===== src/rtl/pkg_64b_split_pkg.sv =====
// Shared types and bus widths for the 64-bit packet splitter.
package pkg_64b_split_pkg;
  typedef enum logic [1:0] {ST_IDLE, ST_P1, ST_P2, ST_DROP} route_t;
  localparam int BUS_W  = 64;
  localparam int KEEP_W = 8;
endpackage


===== src/rtl/taxi_axis_if.sv =====
// AXI-Stream bundle with optional sideband fields gated by *_EN flags.
interface taxi_axis_if #(
  parameter int DATA_W  = 64,
  parameter bit KEEP_EN = 1,
  parameter int KEEP_W  = 8,
  parameter bit LAST_EN = 1,
  parameter bit ID_EN   = 0,
  parameter int ID_W    = 8,
  parameter bit DEST_EN = 0,
  parameter int DEST_W  = 8,
  parameter bit USER_EN = 0,
  parameter int USER_W  = 1
);
  logic [DATA_W-1:0] tdata;
  logic [KEEP_W-1:0] tkeep;
  logic              tvalid;
  logic              tready;
  logic              tlast;
  logic [ID_W-1:0]   tid;
  logic [DEST_W-1:0] tdest;
  logic [USER_W-1:0] tuser;

  modport src (output tdata, tkeep, tvalid, tlast, tid, tdest, tuser, input tready);
  modport snk (input tdata, tkeep, tvalid, tlast, tid, tdest, tuser, output tready);
endinterface


===== src/rtl/pkg_64b_skid.sv =====
// Two-entry skid buffer; in_ready comes straight from the occupancy register.
module pkg_64b_skid #(
  parameter int W = 8
) (
  input  logic         clk,
  input  logic         rst,
  input  logic         push,
  input  logic [W-1:0] push_data,
  output logic         in_ready,
  output logic         out_valid,
  input  logic         out_ready,
  output logic [W-1:0] out_data
);
  logic [W-1:0] mem0, mem1;
  logic [1:0]   count;
  logic         pop, push_ok;

  assign in_ready  = ~count[1];
  assign out_valid = |count;
  assign out_data  = mem0;
  assign pop       = out_valid & out_ready;
  // a push into a full buffer is only legal alongside a pop
  assign push_ok   = push & (~count[1] | pop);

  always_ff @(posedge clk) begin
    if (rst) count <= 2'd0;
    else if (push_ok && !pop) count <= count + 2'd1;
    else if (!push_ok && pop) count <= count - 2'd1;
  end

  always_ff @(posedge clk) begin
    if (pop) mem0 <= (count == 2'd2) ? mem1 : push_data;
    else if (push_ok && count == 2'd0) mem0 <= push_data;
    if (push_ok && (pop ? (count == 2'd2) : (count == 2'd1))) mem1 <= push_data;
  end
endmodule


===== src/rtl/pkg_64b_split.sv =====
// Routes whole packets from one AXIS input to one of two outputs (or drops
// them), deciding on the first beat's tdest and holding until tlast.
module pkg_64b_split
  import pkg_64b_split_pkg::*;
#(
  parameter bit DROP_EN = 1,
  parameter int CNT_W   = 32,
  parameter int DEST_P1 = 0,
  parameter int DEST_P2 = 1
) (
  input  logic             clk,
  input  logic             rst,
  taxi_axis_if.snk         s_axis,
  taxi_axis_if.src         m_axis1,
  taxi_axis_if.src         m_axis2,
  output logic [CNT_W-1:0] pkt_cnt1,
  output logic [CNT_W-1:0] pkt_cnt2,
  output logic [CNT_W-1:0] drop_cnt,
  output logic             busy
);
  localparam int ID_W   = s_axis.ID_W;
  localparam int DEST_W = s_axis.DEST_W;
  localparam int USER_W = s_axis.USER_W;
  localparam int PW     = BUS_W + KEEP_W + 1 + ID_W + DEST_W + USER_W;

  if (s_axis.DATA_W != BUS_W || m_axis1.DATA_W != BUS_W || m_axis2.DATA_W != BUS_W ||
      s_axis.KEEP_W != KEEP_W || m_axis1.KEEP_W != KEEP_W || m_axis2.KEEP_W != KEEP_W ||
      m_axis1.ID_W != ID_W || m_axis2.ID_W != ID_W || m_axis1.DEST_W != DEST_W ||
      m_axis2.DEST_W != DEST_W || m_axis1.USER_W != USER_W || m_axis2.USER_W != USER_W)
  begin : g_param_chk
    $fatal(1, "pkg_64b_split: interface parameter mismatch");
  end

  logic [KEEP_W-1:0] keep;
  logic              last;
  logic [ID_W-1:0]   id;
  logic [DEST_W-1:0] dest;
  logic [USER_W-1:0] user;
  logic [PW-1:0]     in_pay, out_pay1, out_pay2;

  assign keep   = s_axis.KEEP_EN ? s_axis.tkeep : '1;
  assign last   = s_axis.LAST_EN ? s_axis.tlast : 1'b1;
  assign id     = s_axis.ID_EN   ? s_axis.tid   : '0;
  assign dest   = s_axis.DEST_EN ? s_axis.tdest : '0;
  assign user   = s_axis.USER_EN ? s_axis.tuser : '0;
  assign in_pay = {s_axis.tdata, keep, last, id, dest, user};

  route_t state, state_nx, dec, cur;
  logic   ready, hs, nf1, nf2, push1, push2;

  always_comb begin
    if (dest == DEST_W'(DEST_P1))      dec = ST_P1;
    else if (dest == DEST_W'(DEST_P2)) dec = ST_P2;
    else                               dec = DROP_EN ? ST_DROP : ST_P1;
  end

  // IDLE waits for room in both buffers so the route decided this cycle can't overflow
  always_comb begin
    state_nx = state;
    ready    = 1'b0;
    cur      = (state == ST_IDLE) ? dec : state;
    unique case (state)
      ST_IDLE: ready = nf1 & nf2;
      ST_P1:   ready = nf1;
      ST_P2:   ready = nf2;
      default: ready = 1'b1;
    endcase
    ready = ready & ~rst;
    if (s_axis.tvalid && ready) state_nx = last ? ST_IDLE : cur;
  end

  assign s_axis.tready = ready;
  assign hs    = s_axis.tvalid & ready;
  assign push1 = hs & (cur == ST_P1);
  assign push2 = hs & (cur == ST_P2);
  assign busy  = (state != ST_IDLE);

  always_ff @(posedge clk) begin
    if (rst) begin
      state    <= ST_IDLE;
      pkt_cnt1 <= '0;
      pkt_cnt2 <= '0;
      drop_cnt <= '0;
    end else begin
      state <= state_nx;
      if (hs && last) begin
        unique case (cur)
          ST_P1:   pkt_cnt1 <= pkt_cnt1 + CNT_W'(1);
          ST_P2:   pkt_cnt2 <= pkt_cnt2 + CNT_W'(1);
          ST_DROP: drop_cnt <= drop_cnt + CNT_W'(1);
          default: ;
        endcase
      end
    end
  end

  pkg_64b_skid #(.W(PW)) u_skid1 (
    .clk(clk), .rst(rst), .push(push1), .push_data(in_pay), .in_ready(nf1),
    .out_valid(m_axis1.tvalid), .out_ready(m_axis1.tready), .out_data(out_pay1)
  );

  pkg_64b_skid #(.W(PW)) u_skid2 (
    .clk(clk), .rst(rst), .push(push2), .push_data(in_pay), .in_ready(nf2),
    .out_valid(m_axis2.tvalid), .out_ready(m_axis2.tready), .out_data(out_pay2)
  );

  assign {m_axis1.tdata, m_axis1.tkeep, m_axis1.tlast, m_axis1.tid, m_axis1.tdest, m_axis1.tuser} = out_pay1;
  assign {m_axis2.tdata, m_axis2.tkeep, m_axis2.tlast, m_axis2.tid, m_axis2.tdest, m_axis2.tuser} = out_pay2;
endmodule


===== src/flat_wrapper.sv =====
// flat-port wrapper written by rule: the top's interface ports become plain ports
module pkg_64b_split_flat import pkg_64b_split_pkg::*;
#(
  parameter bit DROP_EN = 1,
  parameter int CNT_W   = 32,
  parameter int DEST_P1 = 0,
  parameter int DEST_P2 = 1
)
  (clk, rst, pkt_cnt1, pkt_cnt2, drop_cnt, busy, s_axis_tdata, s_axis_tkeep, s_axis_tvalid, s_axis_tlast, s_axis_tid, s_axis_tdest, s_axis_tuser, s_axis_tready, m_axis1_tdata, m_axis1_tkeep, m_axis1_tvalid, m_axis1_tlast, m_axis1_tid, m_axis1_tdest, m_axis1_tuser, m_axis1_tready, m_axis2_tdata, m_axis2_tkeep, m_axis2_tvalid, m_axis2_tlast, m_axis2_tid, m_axis2_tdest, m_axis2_tuser, m_axis2_tready);
  taxi_axis_if #(.DATA_W(64), .KEEP_W(8), .ID_EN(1), .ID_W(4), .DEST_EN(1), .DEST_W(8), .USER_EN(1), .USER_W(2)) s_axis_i ();
  taxi_axis_if #(.DATA_W(64), .KEEP_W(8), .ID_EN(1), .ID_W(4), .DEST_EN(1), .DEST_W(8), .USER_EN(1), .USER_W(2)) m_axis1_i ();
  taxi_axis_if #(.DATA_W(64), .KEEP_W(8), .ID_EN(1), .ID_W(4), .DEST_EN(1), .DEST_W(8), .USER_EN(1), .USER_W(2)) m_axis2_i ();
  input  logic clk;
  input  logic rst;
  output logic [CNT_W-1:0] pkt_cnt1;
  output logic [CNT_W-1:0] pkt_cnt2;
  output logic [CNT_W-1:0] drop_cnt;
  output logic busy;
  input wire logic [$bits(s_axis_i.tdata)-1:0] s_axis_tdata;
  input wire logic [$bits(s_axis_i.tkeep)-1:0] s_axis_tkeep;
  input wire logic [$bits(s_axis_i.tvalid)-1:0] s_axis_tvalid;
  input wire logic [$bits(s_axis_i.tlast)-1:0] s_axis_tlast;
  input wire logic [$bits(s_axis_i.tid)-1:0] s_axis_tid;
  input wire logic [$bits(s_axis_i.tdest)-1:0] s_axis_tdest;
  input wire logic [$bits(s_axis_i.tuser)-1:0] s_axis_tuser;
  output wire logic [$bits(s_axis_i.tready)-1:0] s_axis_tready;
  output wire logic [$bits(m_axis1_i.tdata)-1:0] m_axis1_tdata;
  output wire logic [$bits(m_axis1_i.tkeep)-1:0] m_axis1_tkeep;
  output wire logic [$bits(m_axis1_i.tvalid)-1:0] m_axis1_tvalid;
  output wire logic [$bits(m_axis1_i.tlast)-1:0] m_axis1_tlast;
  output wire logic [$bits(m_axis1_i.tid)-1:0] m_axis1_tid;
  output wire logic [$bits(m_axis1_i.tdest)-1:0] m_axis1_tdest;
  output wire logic [$bits(m_axis1_i.tuser)-1:0] m_axis1_tuser;
  input wire logic [$bits(m_axis1_i.tready)-1:0] m_axis1_tready;
  output wire logic [$bits(m_axis2_i.tdata)-1:0] m_axis2_tdata;
  output wire logic [$bits(m_axis2_i.tkeep)-1:0] m_axis2_tkeep;
  output wire logic [$bits(m_axis2_i.tvalid)-1:0] m_axis2_tvalid;
  output wire logic [$bits(m_axis2_i.tlast)-1:0] m_axis2_tlast;
  output wire logic [$bits(m_axis2_i.tid)-1:0] m_axis2_tid;
  output wire logic [$bits(m_axis2_i.tdest)-1:0] m_axis2_tdest;
  output wire logic [$bits(m_axis2_i.tuser)-1:0] m_axis2_tuser;
  input wire logic [$bits(m_axis2_i.tready)-1:0] m_axis2_tready;
  assign s_axis_i.tdata = s_axis_tdata;
  assign s_axis_i.tkeep = s_axis_tkeep;
  assign s_axis_i.tvalid = s_axis_tvalid;
  assign s_axis_i.tlast = s_axis_tlast;
  assign s_axis_i.tid = s_axis_tid;
  assign s_axis_i.tdest = s_axis_tdest;
  assign s_axis_i.tuser = s_axis_tuser;
  assign s_axis_tready = s_axis_i.tready;
  assign m_axis1_tdata = m_axis1_i.tdata;
  assign m_axis1_tkeep = m_axis1_i.tkeep;
  assign m_axis1_tvalid = m_axis1_i.tvalid;
  assign m_axis1_tlast = m_axis1_i.tlast;
  assign m_axis1_tid = m_axis1_i.tid;
  assign m_axis1_tdest = m_axis1_i.tdest;
  assign m_axis1_tuser = m_axis1_i.tuser;
  assign m_axis1_i.tready = m_axis1_tready;
  assign m_axis2_tdata = m_axis2_i.tdata;
  assign m_axis2_tkeep = m_axis2_i.tkeep;
  assign m_axis2_tvalid = m_axis2_i.tvalid;
  assign m_axis2_tlast = m_axis2_i.tlast;
  assign m_axis2_tid = m_axis2_i.tid;
  assign m_axis2_tdest = m_axis2_i.tdest;
  assign m_axis2_tuser = m_axis2_i.tuser;
  assign m_axis2_i.tready = m_axis2_tready;
  pkg_64b_split #(.DROP_EN(DROP_EN), .CNT_W(CNT_W), .DEST_P1(DEST_P1), .DEST_P2(DEST_P2)) u_core (.clk(clk), .rst(rst), .s_axis(s_axis_i), .m_axis1(m_axis1_i), .m_axis2(m_axis2_i), .pkt_cnt1(pkt_cnt1), .pkt_cnt2(pkt_cnt2), .drop_cnt(drop_cnt), .busy(busy));
endmodule

===== config.mk =====
export PLATFORM = asap7
export DESIGN_NAME = pkg_64b_split_flat
export DESIGN_NICKNAME = d
export VERILOG_FILES = /design/src/rtl/pkg_64b_split_pkg.sv /design/src/rtl/taxi_axis_if.sv /design/src/rtl/pkg_64b_skid.sv /design/src/rtl/pkg_64b_split.sv /design/src/flat_wrapper.sv
export SDC_FILE = /design/constraint.sdc
export NUM_CORES = 1
export LEC_CHECK = 0
export ABC_AREA = 0
export BUFFER_PORTS_ARGS = -buffer_cell BUFx4_ASAP7_75t_R
export CORE_ASPECT_RATIO = 1.5
export CORE_MARGIN = 1
export CORE_UTILIZATION = 60
export CORNER = TC
export DETAILED_ROUTE_END_ITERATION = 16
export PLACE_DENSITY = 0.81
export RECOVER_POWER = 25
export SETUP_SLACK_MARGIN = 15.0
export SLEW_MARGIN = 5
export SYNTH_ARGS = -nofsm -noshare
export SYNTH_HDL_FRONTEND = slang
export SYNTH_SLANG_ARGS = --single-unit

===== constraint.sdc =====
# times in ps, capacitances in fF
create_clock -name clk -period 611 [get_ports clk]
set_clock_uncertainty 10 [all_clocks]
set_input_delay 0 -clock clk [delete_from_list [all_inputs] [get_ports clk]]
set_output_delay 0 -clock clk [all_outputs]
set_load 0.5 [all_outputs]

==> results of run 1 <==
-- cells in the final DEF (no fill, tap or decap), types with 72 or more instances in the layout --
cell and n:
BUFx4 365, BUFx2 526, AOI21x1 176, OA211x2 175
DFFHQNx1 450, INVx1 285, NOR2x1 179, AND2x2 72
NAND2x1 187, AO21x1 177
-- what timing repair did --
item,in CTS,in global routing
hold buffers,523,1
hold endpoints to repair,395,1
resized for setup,0,0
-- layout make-up --
cell class | count | area (sq um)
Timing Repair Buffer | 905 | 78.5
Multi-Input combinational cell | 1255 | 128
Inverter | 287 | 12.6
Clock buffer | 38 | 10.0
Fill cell | 2023 | 101
Sequential cell | 450 | 131
Clock inverter | 2 | 0.204
Tap cell | 196 | 5.72
-- worst max-delay path, delay by kind of cell, from the launching register on --
kind / cells / cell delay [ps]
AND/OR/NAND/NOR: 3 / 116
AO/OA/AOI/OAI: 2 / 82
flip-flops: 1 / 63
buffers and inverters: 6 / 159
-- cells by family (layout without fill, tap and decap cells) --
kind of cell / count (synthesis) / after routing / synth area share (%)
buf+inv: 426 / 1232 / 8.31
xor+xnor: 70 / 70 / 4.01
flops: 450 / 450 / 46.4
simple gates: 623 / 623 / 19.9
compound gates: 562 / 562 / 21.4
-- synthesized netlist by cell type, types with 4 or more instances --
| master | instances |
|---|---|
| INVx1 | 286 |
| OR2x2 | 15 |
| AND4x1 | 4 |
| OA211x2 | 175 |
| AO21x1 | 178 |
| DFFHQNx1 | 450 |
| OA21x2 | 8 |
| BUFx4f | 10 |
| XNOR2x1 | 8 |
| AND3x1 | 26 |
| XNOR2x2 | 60 |
| NAND2x1 | 187 |
| BUFx3 | 16 |
| BUFx2 | 111 |
| OR5x1 | 34 |
| NOR2x1 | 179 |
| OR4x1 | 54 |
| OR3x1 | 50 |
| AND2x2 | 72 |
| AOI21x1 | 176 |
| OAI21x1 | 19 |
-- through the flow --
stage / cell area [sq um] / hold WS [ps]
6_report: 367 / 1.70
4_1_cts: 365 / 0.642
5_1_grt: 367 / 0.525
2_1_floorplan: 283 / -12.8
3_5_place_dp: 317 / 15.3
3_3_place_gp: 317 / 14.9
-- power by group through the flow --
stage / Sequential (mW) / Combinational [mW] / Clock [mW]
after floorplan: 1.23 / 0.181 / 0
after global placement: 1.25 / 0.437 / 0
after detailed placement: 1.25 / 0.443 / 0
after CTS: 1.22 / 0.498 / 0.643
after global routing: 1.22 / 0.527 / 0.665
final: 1.22 / 0.500 / 0.640
-- registers in the layout, summed over array words and instances (netlist names) --
name                     cells
u_core.drop_cnt             32
u_core.pkt_cnt1             32
u_core.pkt_cnt2             32
u_core.state                 2
u_core.u_skid1.count         2
u_core.u_skid1.mem1         87
u_core.u_skid1.out_data     87
u_core.u_skid2.count         2
u_core.u_skid2.mem1         87
u_core.u_skid2.out_data     87
-- worst max path at each step --
| stage | startpoint | endpoint | slack, ps | depth (start not counted) |
|---|---|---|---|---|
| finish | u_core.u_skid2.count[1]$_SDFFE_PP0P_ | u_core.u_skid1.mem1[6]$_DFFE_PP_ | 95 | 11 |
| global route | u_core.u_skid2.count[1]$_SDFFE_PP0P_ | u_core.u_skid1.mem1[27]$_DFFE_PP_ | 88 | 11 |
| global placement | u_core.u_skid1.count[1]$_SDFFE_PP0P_ | u_core.u_skid1.out_data[51]$_DFFE_PP_ | 190 | 8 |
| floorplan | u_core.pkt_cnt2[8]$_SDFFE_PP0P_ | u_core.pkt_cnt2[27]$_SDFFE_PP0P_ | 250 | 7 |
| CTS | u_core.u_skid2.count[1]$_SDFFE_PP0P_ | u_core.u_skid1.mem1[49]$_DFFE_PP_ | 165 | 9 |
| detailed placement | u_core.u_skid1.count[1]$_SDFFE_PP0P_ | u_core.u_skid1.out_data[79]$_DFFE_PP_ | 185 | 8 |
-- metal layers --
metal  vias to the layer above  wire, um  global-route usage, %
M3                        1352      3370                   29.9
M1                        8586         -                      -
M7                           -         0                      0
M5                           0       188                   2.96
M6                           0         0                      0
M2                       11689      2230                   28.4
M4                         199       747                   4.59
==> results.md, run 1 <==
* Outcome: completed
* Worst hold start: s_axis_tdata[41]
* Clk pwr share at 27.2%
* Hold Violations, Final at 0
* Synth async-reset ratio at 0%
* CP max FO at 97
* Setup TNS at 0 ps
* Syn_area_per_cell at 0.133 sq um
* CTS root buf: BUFx8
* CTS tree: built
* Post-DRT Antenna Nets at 0
* Post-placement cell count at 2,566
* Power per cell area at 6430 nW/um^2
* Total Power at 2.36 mW
* CP Data Required Time at 688 ps
* Die Ht at 28.6 um
* Post-synthesis cell count at 2,131
* Finished Core Util at 78.5%
* Via count of the first global-routing pass at 21,105
* RSZ-0062 raised after global routing: no
* Tightest Hold Check Type: primary input to register
* Hold Crit Endpoint: u_core.u_skid2.mem1[64]$_DFFE_PP_
* IO Pins at 366
* Die W at 19.7 um
* Top cell type by total area after synthesis: DFFHQNx1
* Die area at 564 sq um
* Final setup fails at 0
* Top-area cell type share of the netlist area at 46.4%
* FF+latch count, synth at 450
* Vias post-DR at 21,826
* CTS Buf Count at 22
* Element type at the critical path start: register
* Slew headroom at 4.08%
* First-pass GRT wire length at 10,300 um
* Post-synth cell types at 30
* GRT Util Overall at 13.6%
* Largest net degree at the start of global routing at 176
* Pins Over Slew Limit at 0
* R2r worst-path depth at 11
* Worst r2r src: u_core.u_skid2.count[1]$_SDFFE_PP0P_
* DR pass1 iterations at 4
* PnR worst setup slack at 95.5 ps
* Setup CP Type: register to register
* Worst slew pin tran at 307 ps
* Routed Wire Length at 6530 um
* Max Freq at 1.94 GHz
* Peak VDD IR at 3.78 mV
* Max H-tree Level at 1
* Period utilization at 84.4%
* Max incr delay on CP at 63 ps
* CTS Sinks at 450
* Synth area leaders: DFFHQNx1, AOI21x1, OA211x2
* Non-Filler Instances at 3,133
* Post-CTS Setup Repair Bufs at 0
* Syn nets at 2,223
* R2R Path End: u_core.u_skid1.mem1[6]$_DFFE_PP_
* Min-Delay Path Depth at 6
* Layout Nets at 3,013
* CP max stage cell: DFFHQNx1
* Synth warn at 1
* Post-DP HPWL at 4030 um
* Switching Fraction at 24.7%
* Flop2flop setup slack at 95 ps
* Synth Flop Type: DFFHQNx1
* Reg power frac at 51.6%
* Via/cell ratio at 6.97
* Placer congestion estimate at 0.577
* Crit. End Element: register
* Critical Path AT at 592 ps
* Internal Power at 1.77 mW
* DP Worst Slack at 185 ps
* Number of max-cap violations at 0
* Sequential share of the synthesized area at 46.4%
* Remaining global-route overflow at 0
* IO buf count at 365
* Initial drt markers at 492
* P&R area growth vs syn at 29.5%
* Post-Syn Area at 283 sq um
* Worst skew pair latency at 93 ps
* DRC viols at 0
* Net Switching at 581 uW
* Area of the core at 467 sq um
* Number of diodes at 0
* Comb power frac at 21.2%
* CP dominant cell by count: BUFx24
* Leak at 364 nW
* Final min period at 516 ps
* Initial Util at 60.6%
* Wire per inst at 2.09 um
* Share of post-route cells with drive strength above 1 at 43.7%
* Floorplan row count at 98
* Crit-path cells: INVx1 -> AO221x1 -> INVx3 -> AND4x1 -> AND3x1 -> BUFx10 -> BUFx24 -> BUFx24 -> NOR2x1 -> AO21x1 -> BUFx2
* Clock-pin slew of the registers on the worst-case setup and hold paths at 20 ps
* Max Buffers Root-to-Sink at 3
No activity file was read; power rests on OpenSTA's default activity.
==> run 2: changes to the inputs <==
- CORE_UTILIZATION: 60 -> 57
- PLACE_DENSITY: 0.81 -> 0.78
- clock period: 611 -> 501 ps (I/O delays scaled with it)
==> run 2 against run 1 <==
  * Flip-flop and latch count did not move
  * Combinational power is 22% higher
  * Total power grew 21%
  * Sequential power increased by 21%
  * Sequential share of layout area unchanged
  * Worst hold slack lost 0.53 ps
  * Cell count up 0.38%
  * Worst setup slack worse by 78 ps
  * Clock-buffer cell count decreased by 4
  * Non-clock buffer count rose by 8
  * Core utilization down 3.6 points
  * Register-to-register slack got worse by 78 ps
  * Critical path type unchanged
  * Largest cell class unchanged
  * Highest routed layer unchanged
==> results.md, run 2 (synthesis results as in run 1) <==
* CP delay by family, top: buffers and inverters (unchanged)
* Peak VDD IR at 3.91 mV (was 3.78 mV)
* Setup CP Type: register to register (unchanged)
* Slew headroom at 4.94% (was 4.08%)
* Hold Violations, Final at 0 (unchanged)
* Power per cell area at 7750 nW/um^2 (was 6430 nW/um^2)
* P&R area growth vs syn at 29.5% (unchanged)
* IO buf count at 365 (unchanged)
* RSZ-0062 raised after global routing: no (unchanged)
* Clk pwr share at 26.4% (was 27.2%)
* Initial Util at 57.8% (was 60.6%)
* IO Pins at 366 (unchanged)
* Critical Path AT at 557 ps (was 592 ps)
* Filler cells at 2,182 (was 2,023)
* Comb power frac at 21.5% (was 21.2%)
* Layout Nets at 3,021 (was 3,013)
* Number of diodes at 0 (unchanged)
* Post-CTS Setup Repair Bufs at 0 (unchanged)
* Flop2flop setup slack at 18 ps (was 95 ps)
* Crit path from: u_core.u_skid1.count[1]$_SDFFE_PP0P_ (was u_core.u_skid2.count[1]$_SDFFE_PP0P_)
* Max incr delay on CP at 64 ps (was 63 ps)
* Placer congestion estimate at 0.576 (was 0.577)
* Internal Power at 2.13 mW (was 1.77 mW)
* Max H-tree Level at 1 (unchanged)
* Initial drt markers at 443 (was 492)
* First-pass GRT wire length at 10,300 um (about the same)
* Crit-path cells: INVx1 -> AO221x2 -> INVx3 -> AND4x2 -> AND3x1 -> BUFx24 -> BUFx24 -> NOR2x1 -> AO21x1 -> BUFx2 (was INVx1 -> AO221x1 -> INVx3 -> AND4x1 -> AND3x1 -> BUFx10 -> BUFx24 -> BUFx24 -> NOR2x1 -> AO21x1 -> BUFx2)
* Die Ht at 29.3 um (was 28.6 um)
* Pins Over Slew Limit at 0 (unchanged)
* Post-DRT Antenna Nets at 0 (unchanged)
* Commonest cells after routing, fill and taps aside: BUFx2, DFFHQNx1, BUFx4 (unchanged)
* Finished Cell Area at 367 sq um (unchanged)
* Clock-pin slew of the registers on the worst-case setup and hold paths at 19 ps (was 20 ps)
* CTS root buf: BUFx8 (unchanged)
* Net Switching at 711 uW (was 581 uW)
* Tightest Hold Check Type: primary input to register (unchanged)
* Max Buffers Root-to-Sink at 3 (unchanged)
* Largest net degree at the start of global routing at 176 (unchanged)
* Worst slew pin tran at 304 ps (was 307 ps)
* CP Data Required Time at 575 ps (was 688 ps)
* CP max FO at 106 (was 97)
* Die W at 20.2 um (was 19.7 um)
* Max Freq at 2.07 GHz (was 1.94 GHz)
* Post-DP HPWL at 4090 um (was 4030 um)
* CTS Buf Count at 22 (unchanged)
* Vias post-DR at 21,743 (was 21,826)
* DP Area at 318 sq um (was 317 sq um)
* Setup TNS at 0 ps (unchanged)
* Total Power at 2.84 mW (was 2.36 mW)
* Floorplan row count at 100 (was 98)
* Die area at 592 sq um (was 564 sq um)
* Most common cell after layout, fill and taps aside: BUFx2 (unchanged)
* Via count of the first global-routing pass at 21,147 (was 21,105)
* CTS tree: built (unchanged)
* Hold slack final at 1.17 ps (was 1.70 ps)
* Crit. End Element: register (unchanged)
* GRT Util Overall at 12.9% (was 13.6%)
* CP max stage cell: DFFHQNx1 (unchanged)
* Routed Wire Length at 6460 um (was 6530 um)
* Outcome: completed (unchanged)
* DRC viols at 0 (unchanged)
* Area of the core at 490 sq um (was 467 sq um)
* Final min period at 483 ps (was 516 ps)
* DR pass1 iterations at 4 (unchanged)
* Switching Fraction at 25.0% (was 24.7%)
* Element type at the critical path start: register (unchanged)
* Post-placement cell count at 2,576 (was 2,566)
* Final setup fails at 0 (unchanged)
* Worst r2r src: u_core.u_skid1.count[1]$_SDFFE_PP0P_ (was u_core.u_skid2.count[1]$_SDFFE_PP0P_)
* Register area at 131 sq um (unchanged)
* Reg power frac at 52.0% (was 51.6%)
* Non-Filler Instances at 3,145 (was 3,133)
* Wire per inst at 2.05 um (was 2.09 um)
* Worst skew pair latency at 95 ps (was 93 ps)
* Remaining global-route overflow at 0 (unchanged)
* CP dominant cell by count: BUFx24 (unchanged)
* CTS Sinks at 450 (unchanged)
* Worst hold start: s_axis_tdata[40] (was s_axis_tdata[41])
* Leak at 363 nW (was 364 nW)
* Number of max-cap violations at 0 (unchanged)
* Period utilization at 96.5% (was 84.4%)
* Multi-input combinational cell area at 128 sq um (about the same)
* Bufs and invs on worst path at 5 (was 6)
* Share of post-route cells with drive strength above 1 at 43.9% (was 43.7%)
* Via/cell ratio at 6.91 (was 6.97)
-- run 2: cell count changes in the layout (fill, tap and decap cells not counted), sizes merged --
cell | before | now
INV | 289 | 293
BUF | 943 | 947
-- run 2: layout make-up --
class                   instances  share of cell area (%)
clock inverters                 6                   0.155
inverters                     287                    3.44
well taps                     200                    1.59
multi-input cells            1255                    35.0
clock buffers                  34                    2.48
repair buffers                913                    21.5
flip-flops and latches        450                    35.8
-- run 2: power groups by stage --
stage               sequential [mW]  clock, mW  combinational (mW)
global route                   1.49      0.783               0.645
CTS                            1.48      0.755               0.611
detailed placement             1.52          0               0.542
finish                         1.48      0.752               0.612
floorplan                      1.50          0               0.220
global placement               1.52          0               0.536
-- run 2: path summary, 6_finish.rpt --
path	to	cells after the start
setup reg to reg	u_core.u_skid1.mem1[68]$_DFFE_PP_	10
setup / recovery	u_core.u_skid1.mem1[68]$_DFFE_PP_	10
hold reg to reg	u_core.u_skid2.mem1[14]$_DFFE_PP_	1
hold / removal	u_core.u_skid1.mem1[63]$_DFFE_PP_	6
-- run 2: per-layer routing --
layer  share of wire, %  routed length [um]  GRT usage, %  vias to the layer above
M3                   50                3260          27.7                     1299
M7                    0                   0             0                        -
M2                   35                2260          28.2                    11632
M6                    0                   0             0                        0
M1                    -                   -             -                     8604
M4                   11                 736          3.91                      208
M5                  3.1                 202          2.86                        0
-- run 2: metrics by stage --
stage / utilization (%) / setup WS (ps)
final: 74.8 / 17.7
after global routing: 74.8 / 21.6
after CTS: 74.7 / 84.8
after detailed placement: 64.9 / 97.6
after global placement: 64.9 / 105
after floorplan: - / 140
-- run 2: timing repair --
item / CTS / global route
gates resized for setup: 0 / 2
endpoints found under the setup margin: 0 / 3
hold endpoints to repair: 411 / 6
hold buffers: 524 / 4
-- run 2: worst register-to-register path: stages, from the launching register on --
cell and delay [ps]:
DFFHQNx1 64, INVx1 16, AO221x2 52, INVx3 16, AND4x2 48, AND3x1 41
BUFx24 33, BUFx24 40, NOR2x1 105, AO21x1 28, BUFx2 20
==> run 3: changes to the inputs <==
- ABC_AREA: 0 -> 1
- CORE_UTILIZATION: 57 -> 59
- PLACE_DENSITY: 0.78 -> 0.79
- RECOVER_POWER: 25 -> default
==> run 3 against run 2 <==
  * Wire length is 14% higher
  * Final area up 13%
  * Clock power shrank 2%
  * Sequential share of layout area is 4.2 points lower
  * Sequential power increased by 29%
  * Via count is 16% higher
  * Die area is 14% higher
  * Highest routed layer is now M7
==> results.md, run 3 <==
* First-pass GRT wire length at 11,800 um (was 10,300 um)
* Syn_area_per_cell at 0.119 sq um (was 0.133 sq um)
* Initial Util at 59.4% (was 57.8%)
* CTS Sinks at 450 (unchanged)
* Finished Cell Area at 415 sq um (was 367 sq um)
* Post-DRT Antenna Nets at 0 (unchanged)
* Most common cell after layout, fill and taps aside: NOR2x1 (was BUFx2)
* Initial drt markers at 495 (was 443)
* Synth Flop Type: DFFHQNx1 (unchanged)
* Area of the core at 568 sq um (was 490 sq um)
* Synth area leaders: DFFHQNx1, NOR2x1, AO21x1 (was DFFHQNx1, AOI21x1, OA211x2)
* Crit. End Element: register (unchanged)
* GRT Util Overall at 13.1% (was 12.9%)
* Critical Path AT at 494 ps (was 557 ps)
* Pins Over Slew Limit at 0 (unchanged)
* Placer congestion estimate at 0.584 (was 0.576)
* Flop2flop setup slack at 74 ps (was 18 ps)
* Max incr delay on CP at 68 ps (was 64 ps)
* Setup TNS at 0 ps (unchanged)
* Final min period at 427 ps (was 483 ps)
* P&R area growth vs syn at 22.8% (was 29.5%)
* Period utilization at 85.2% (was 96.5%)
* Max Freq at 2.34 GHz (was 2.07 GHz)
* CP Depth at 9 (was 10)
* Worst skew pair latency at 96 ps (was 95 ps)
* Die Ht at 31.3 um (was 29.3 um)
* DR pass1 iterations at 4 (unchanged)
* RSZ-0062 raised after global routing: no (unchanged)
* CP max FO at 86 (was 106)
* Remaining global-route overflow at 0 (unchanged)
* Worst slew pin tran at 228 ps (was 304 ps)
* Power per cell area at 9830 nW/um^2 (was 7750 nW/um^2)
* Hold Violations, Final at 0 (unchanged)
* PnR worst setup slack at 74.1 ps (was 17.7 ps)
* Commonest cells post-synth: NOR2x1, INVx1, DFFHQNx1 (was DFFHQNx1, INVx1, NAND2x1)
* Worst r2r src: u_core.state[0]$_SDFFE_PP0P_ (was u_core.u_skid1.count[1]$_SDFFE_PP0P_)
* DP Worst Slack at 93.3 ps (was 97.6 ps)
* Post-CTS Setup Repair Bufs at 0 (unchanged)
* CP max stage cell: DFFHQNx1 (unchanged)
* Layout Nets at 3,645 (was 3,021)
* Tightest Hold Check Type: primary input to register (unchanged)
* Filler cells at 2,746 (was 2,182)
* Top cell type by total area after synthesis: DFFHQNx1 (unchanged)
* Most frequent cell after synthesis: NOR2x1 (was DFFHQNx1)
* Die W at 21.5 um (was 20.2 um)
* Post-synthesis cell count at 2,840 (was 2,131)
* Outcome: completed (unchanged)
* Share of post-route cells with drive strength above 1 at 28.0% (was 43.9%)
* Wire per inst at 1.94 um (was 2.05 um)
* Top-area cell type share of the netlist area at 38.9% (was 46.4%)
* Bufs and invs on worst path at 3 (was 5)
* Finished Core Util at 73.0% (was 74.8%)
* IO Pins at 366 (unchanged)
* Setup CP Type: register to register (unchanged)
* Leak at 374 nW (was 363 nW)
* Crit-path cells: INVx1 -> NOR2x1 -> NOR3x1 -> NAND3x1 -> NOR3x1 -> BUFx10 -> NOR2x1 -> AO21x1 -> BUFx2 (was INVx1 -> AO221x2 -> INVx3 -> AND4x2 -> AND3x1 -> BUFx24 -> BUFx24 -> NOR2x1 -> AO21x1 -> BUFx2)
* Via count of the first global-routing pass at 24,648 (was 21,147)
* Clock-pin slew of the registers on the worst-case setup and hold paths at 20 ps (was 19 ps)
* Syn nets at 2,932 (was 2,223)
* Post-synth cell types at 30 (unchanged)
* R2R Path End: u_core.u_skid1.mem1[31]$_DFFE_PP_ (was u_core.u_skid1.mem1[68]$_DFFE_PP_)
* Synth async-reset ratio at 0% (unchanged)
* Final setup fails at 0 (unchanged)
* Floorplan row count at 108 (was 100)
* Synth warn at 1 (unchanged)
* IO buf count at 365 (unchanged)
* Slew headroom at 28.8% (was 4.94%)
* Element type at the critical path start: register (unchanged)
* CTS tree: built (unchanged)
* Number of diodes at 0 (unchanged)
* DRC viols at 0 (unchanged)
* Post-DP HPWL at 4930 um (was 4090 um)
* Commonest cells after routing, fill and taps aside: NOR2x1, INVx1, BUFx2 (was BUFx2, DFFHQNx1, BUFx4)
* Largest net degree at the start of global routing at 175 (was 176)
* CP Data Required Time at 568 ps (was 575 ps)
* Critical Path End: u_core.u_skid1.mem1[31]$_DFFE_PP_ (was u_core.u_skid1.mem1[68]$_DFFE_PP_)
* Peak VDD IR at 3.98 mV (was 3.91 mV)
* Die area at 674 sq um (was 592 sq um)
* CP delay by family, top: simple AND/OR/NAND/NOR gates (was buffers and inverters)
* Vias post-DR at 25,211 (was 21,743)
* Cts repair resizes at 0 (unchanged)
* # hold bufs at CTS at 453 (was 524)
* R2r worst-path depth at 9 (was 10)
* CTS root buf: BUFx8 (unchanged)
* Max Buffers Root-to-Sink at 3 (unchanged)
* Sequential share of the synthesized area at 38.9% (was 46.4%)
* Max H-tree Level at 1 (unchanged)
* Crit path from: u_core.state[0]$_SDFFE_PP0P_ (was u_core.u_skid1.count[1]$_SDFFE_PP0P_)
* FF+latch count, synth at 450 (unchanged)
* Number of max-cap violations at 0 (unchanged)
* Post-Syn Area at 338 sq um (was 283 sq um)
* Routed Wire Length at 7340 um (was 6460 um)
* DP Area at 371 sq um (was 318 sq um)
* CTS Buf Count at 23 (was 22)
* Via/cell ratio at 6.66 (was 6.91)
[run 3: cell types whose count changed in the layout (fill, tap and decap cells not counted), moves of 39 or more]
cell	change
AO21x1	+187
OR4x1	-43
XNOR2x2	-59
OA211x2	-174
INVx1	+209
BUFx2	-72
NOR3x1	+39
AOI21x1	+81
OR3x1	-47
NAND2x1	+47
NOR2x1	+318
OAI21x1	+115
[run 3: logic make-up (layout without fill, tap and decap cells)]
| kind of cell | count (synthesis) | after routing | share of synthesized area (%) |
|---|---|---|---|
| XOR/XNOR | 29 | 29 | 1.38 |
| AO/OA/AOI/OAI | 794 | 794 | 24.2 |
| flip-flops | 450 | 450 | 38.9 |
| AND/OR/NAND/NOR | 910 | 910 | 25.0 |
| buffers and inverters | 657 | 1386 | 10.5 |
[run 3: through the flow]
step | hold WS, ps | power (mW) | instances
2_1_floorplan | -1.80 | 2.74 | 2840
3_3_place_gp | 25.3 | 3.18 | 3289
3_5_place_dp | 25.4 | 3.20 | 3289
4_1_cts | 0.989 | 4.07 | 3783
5_1_grt | 3.63 | 4.20 | 3785
6_report | 6.61 | 4.07 | 3785
[run 3: power by group]
| part | total [mW] | internal, mW | switching (mW) |
|---|---|---|---|
| Clock | 0.735 | 0.372 | 0.362 |
| Combinational | 1.43 | 0.794 | 0.631 |
| Sequential | 1.91 | 1.72 | 0.196 |
| Total | 4.07 | 2.88 | 1.19 |
[run 3: worst reg2reg max path: cells and delay by family (launching register included)]
kind | cells | stage delay [ps]
flip-flops | 1 | 68
AO/OA/AOI/OAI | 1 | 24
AND/OR/NAND/NOR | 5 | 221
buffers and inverters | 3 | 86
[run 3: per-layer routing]
layer  routed length (um)  track usage, %  vias to the layer above
M1                      -               -                    10268
M2                   2670            28.5                    13537
M3                   3770            28.8                     1186
M4                    676            3.31                      212
M5                    217            2.46                        4
M6                      0               0                        4
M7                      3               0                        -
[run 3: worst min-delay path by stage]
stage | slack (ps) | cells after the start | from | to
floorplan | -2 | 1 | s_axis_tuser[0] | u_core.u_skid1.mem1[0]$_DFFE_PP_
global placement | 25 | 2 | s_axis_tdata[53] | u_core.u_skid1.mem1[76]$_DFFE_PP_
detailed placement | 25 | 2 | s_axis_tdata[42] | u_core.u_skid1.mem1[65]$_DFFE_PP_
CTS | 1 | 6 | s_axis_tdest[0] | u_core.u_skid1.mem1[2]$_DFFE_PP_
global route | 4 | 6 | s_axis_tdest[0] | u_core.u_skid1.mem1[2]$_DFFE_PP_
finish | 7 | 8 | m_axis1_tready | u_core.u_skid1.count[1]$_SDFFE_PP0P_
[run 3: area by class of cell]
class	count	area [sq um]	share of cell area, %
flip-flops and latches	450	131	31.6
inverters	499	21.9	5.29
clock buffers	37	8.98	2.17
well taps	216	6.30	1.52
multi-input cells	1733	171	41.2
repair buffers	846	74.8	18.0
clock inverters	4	0.539	0.130
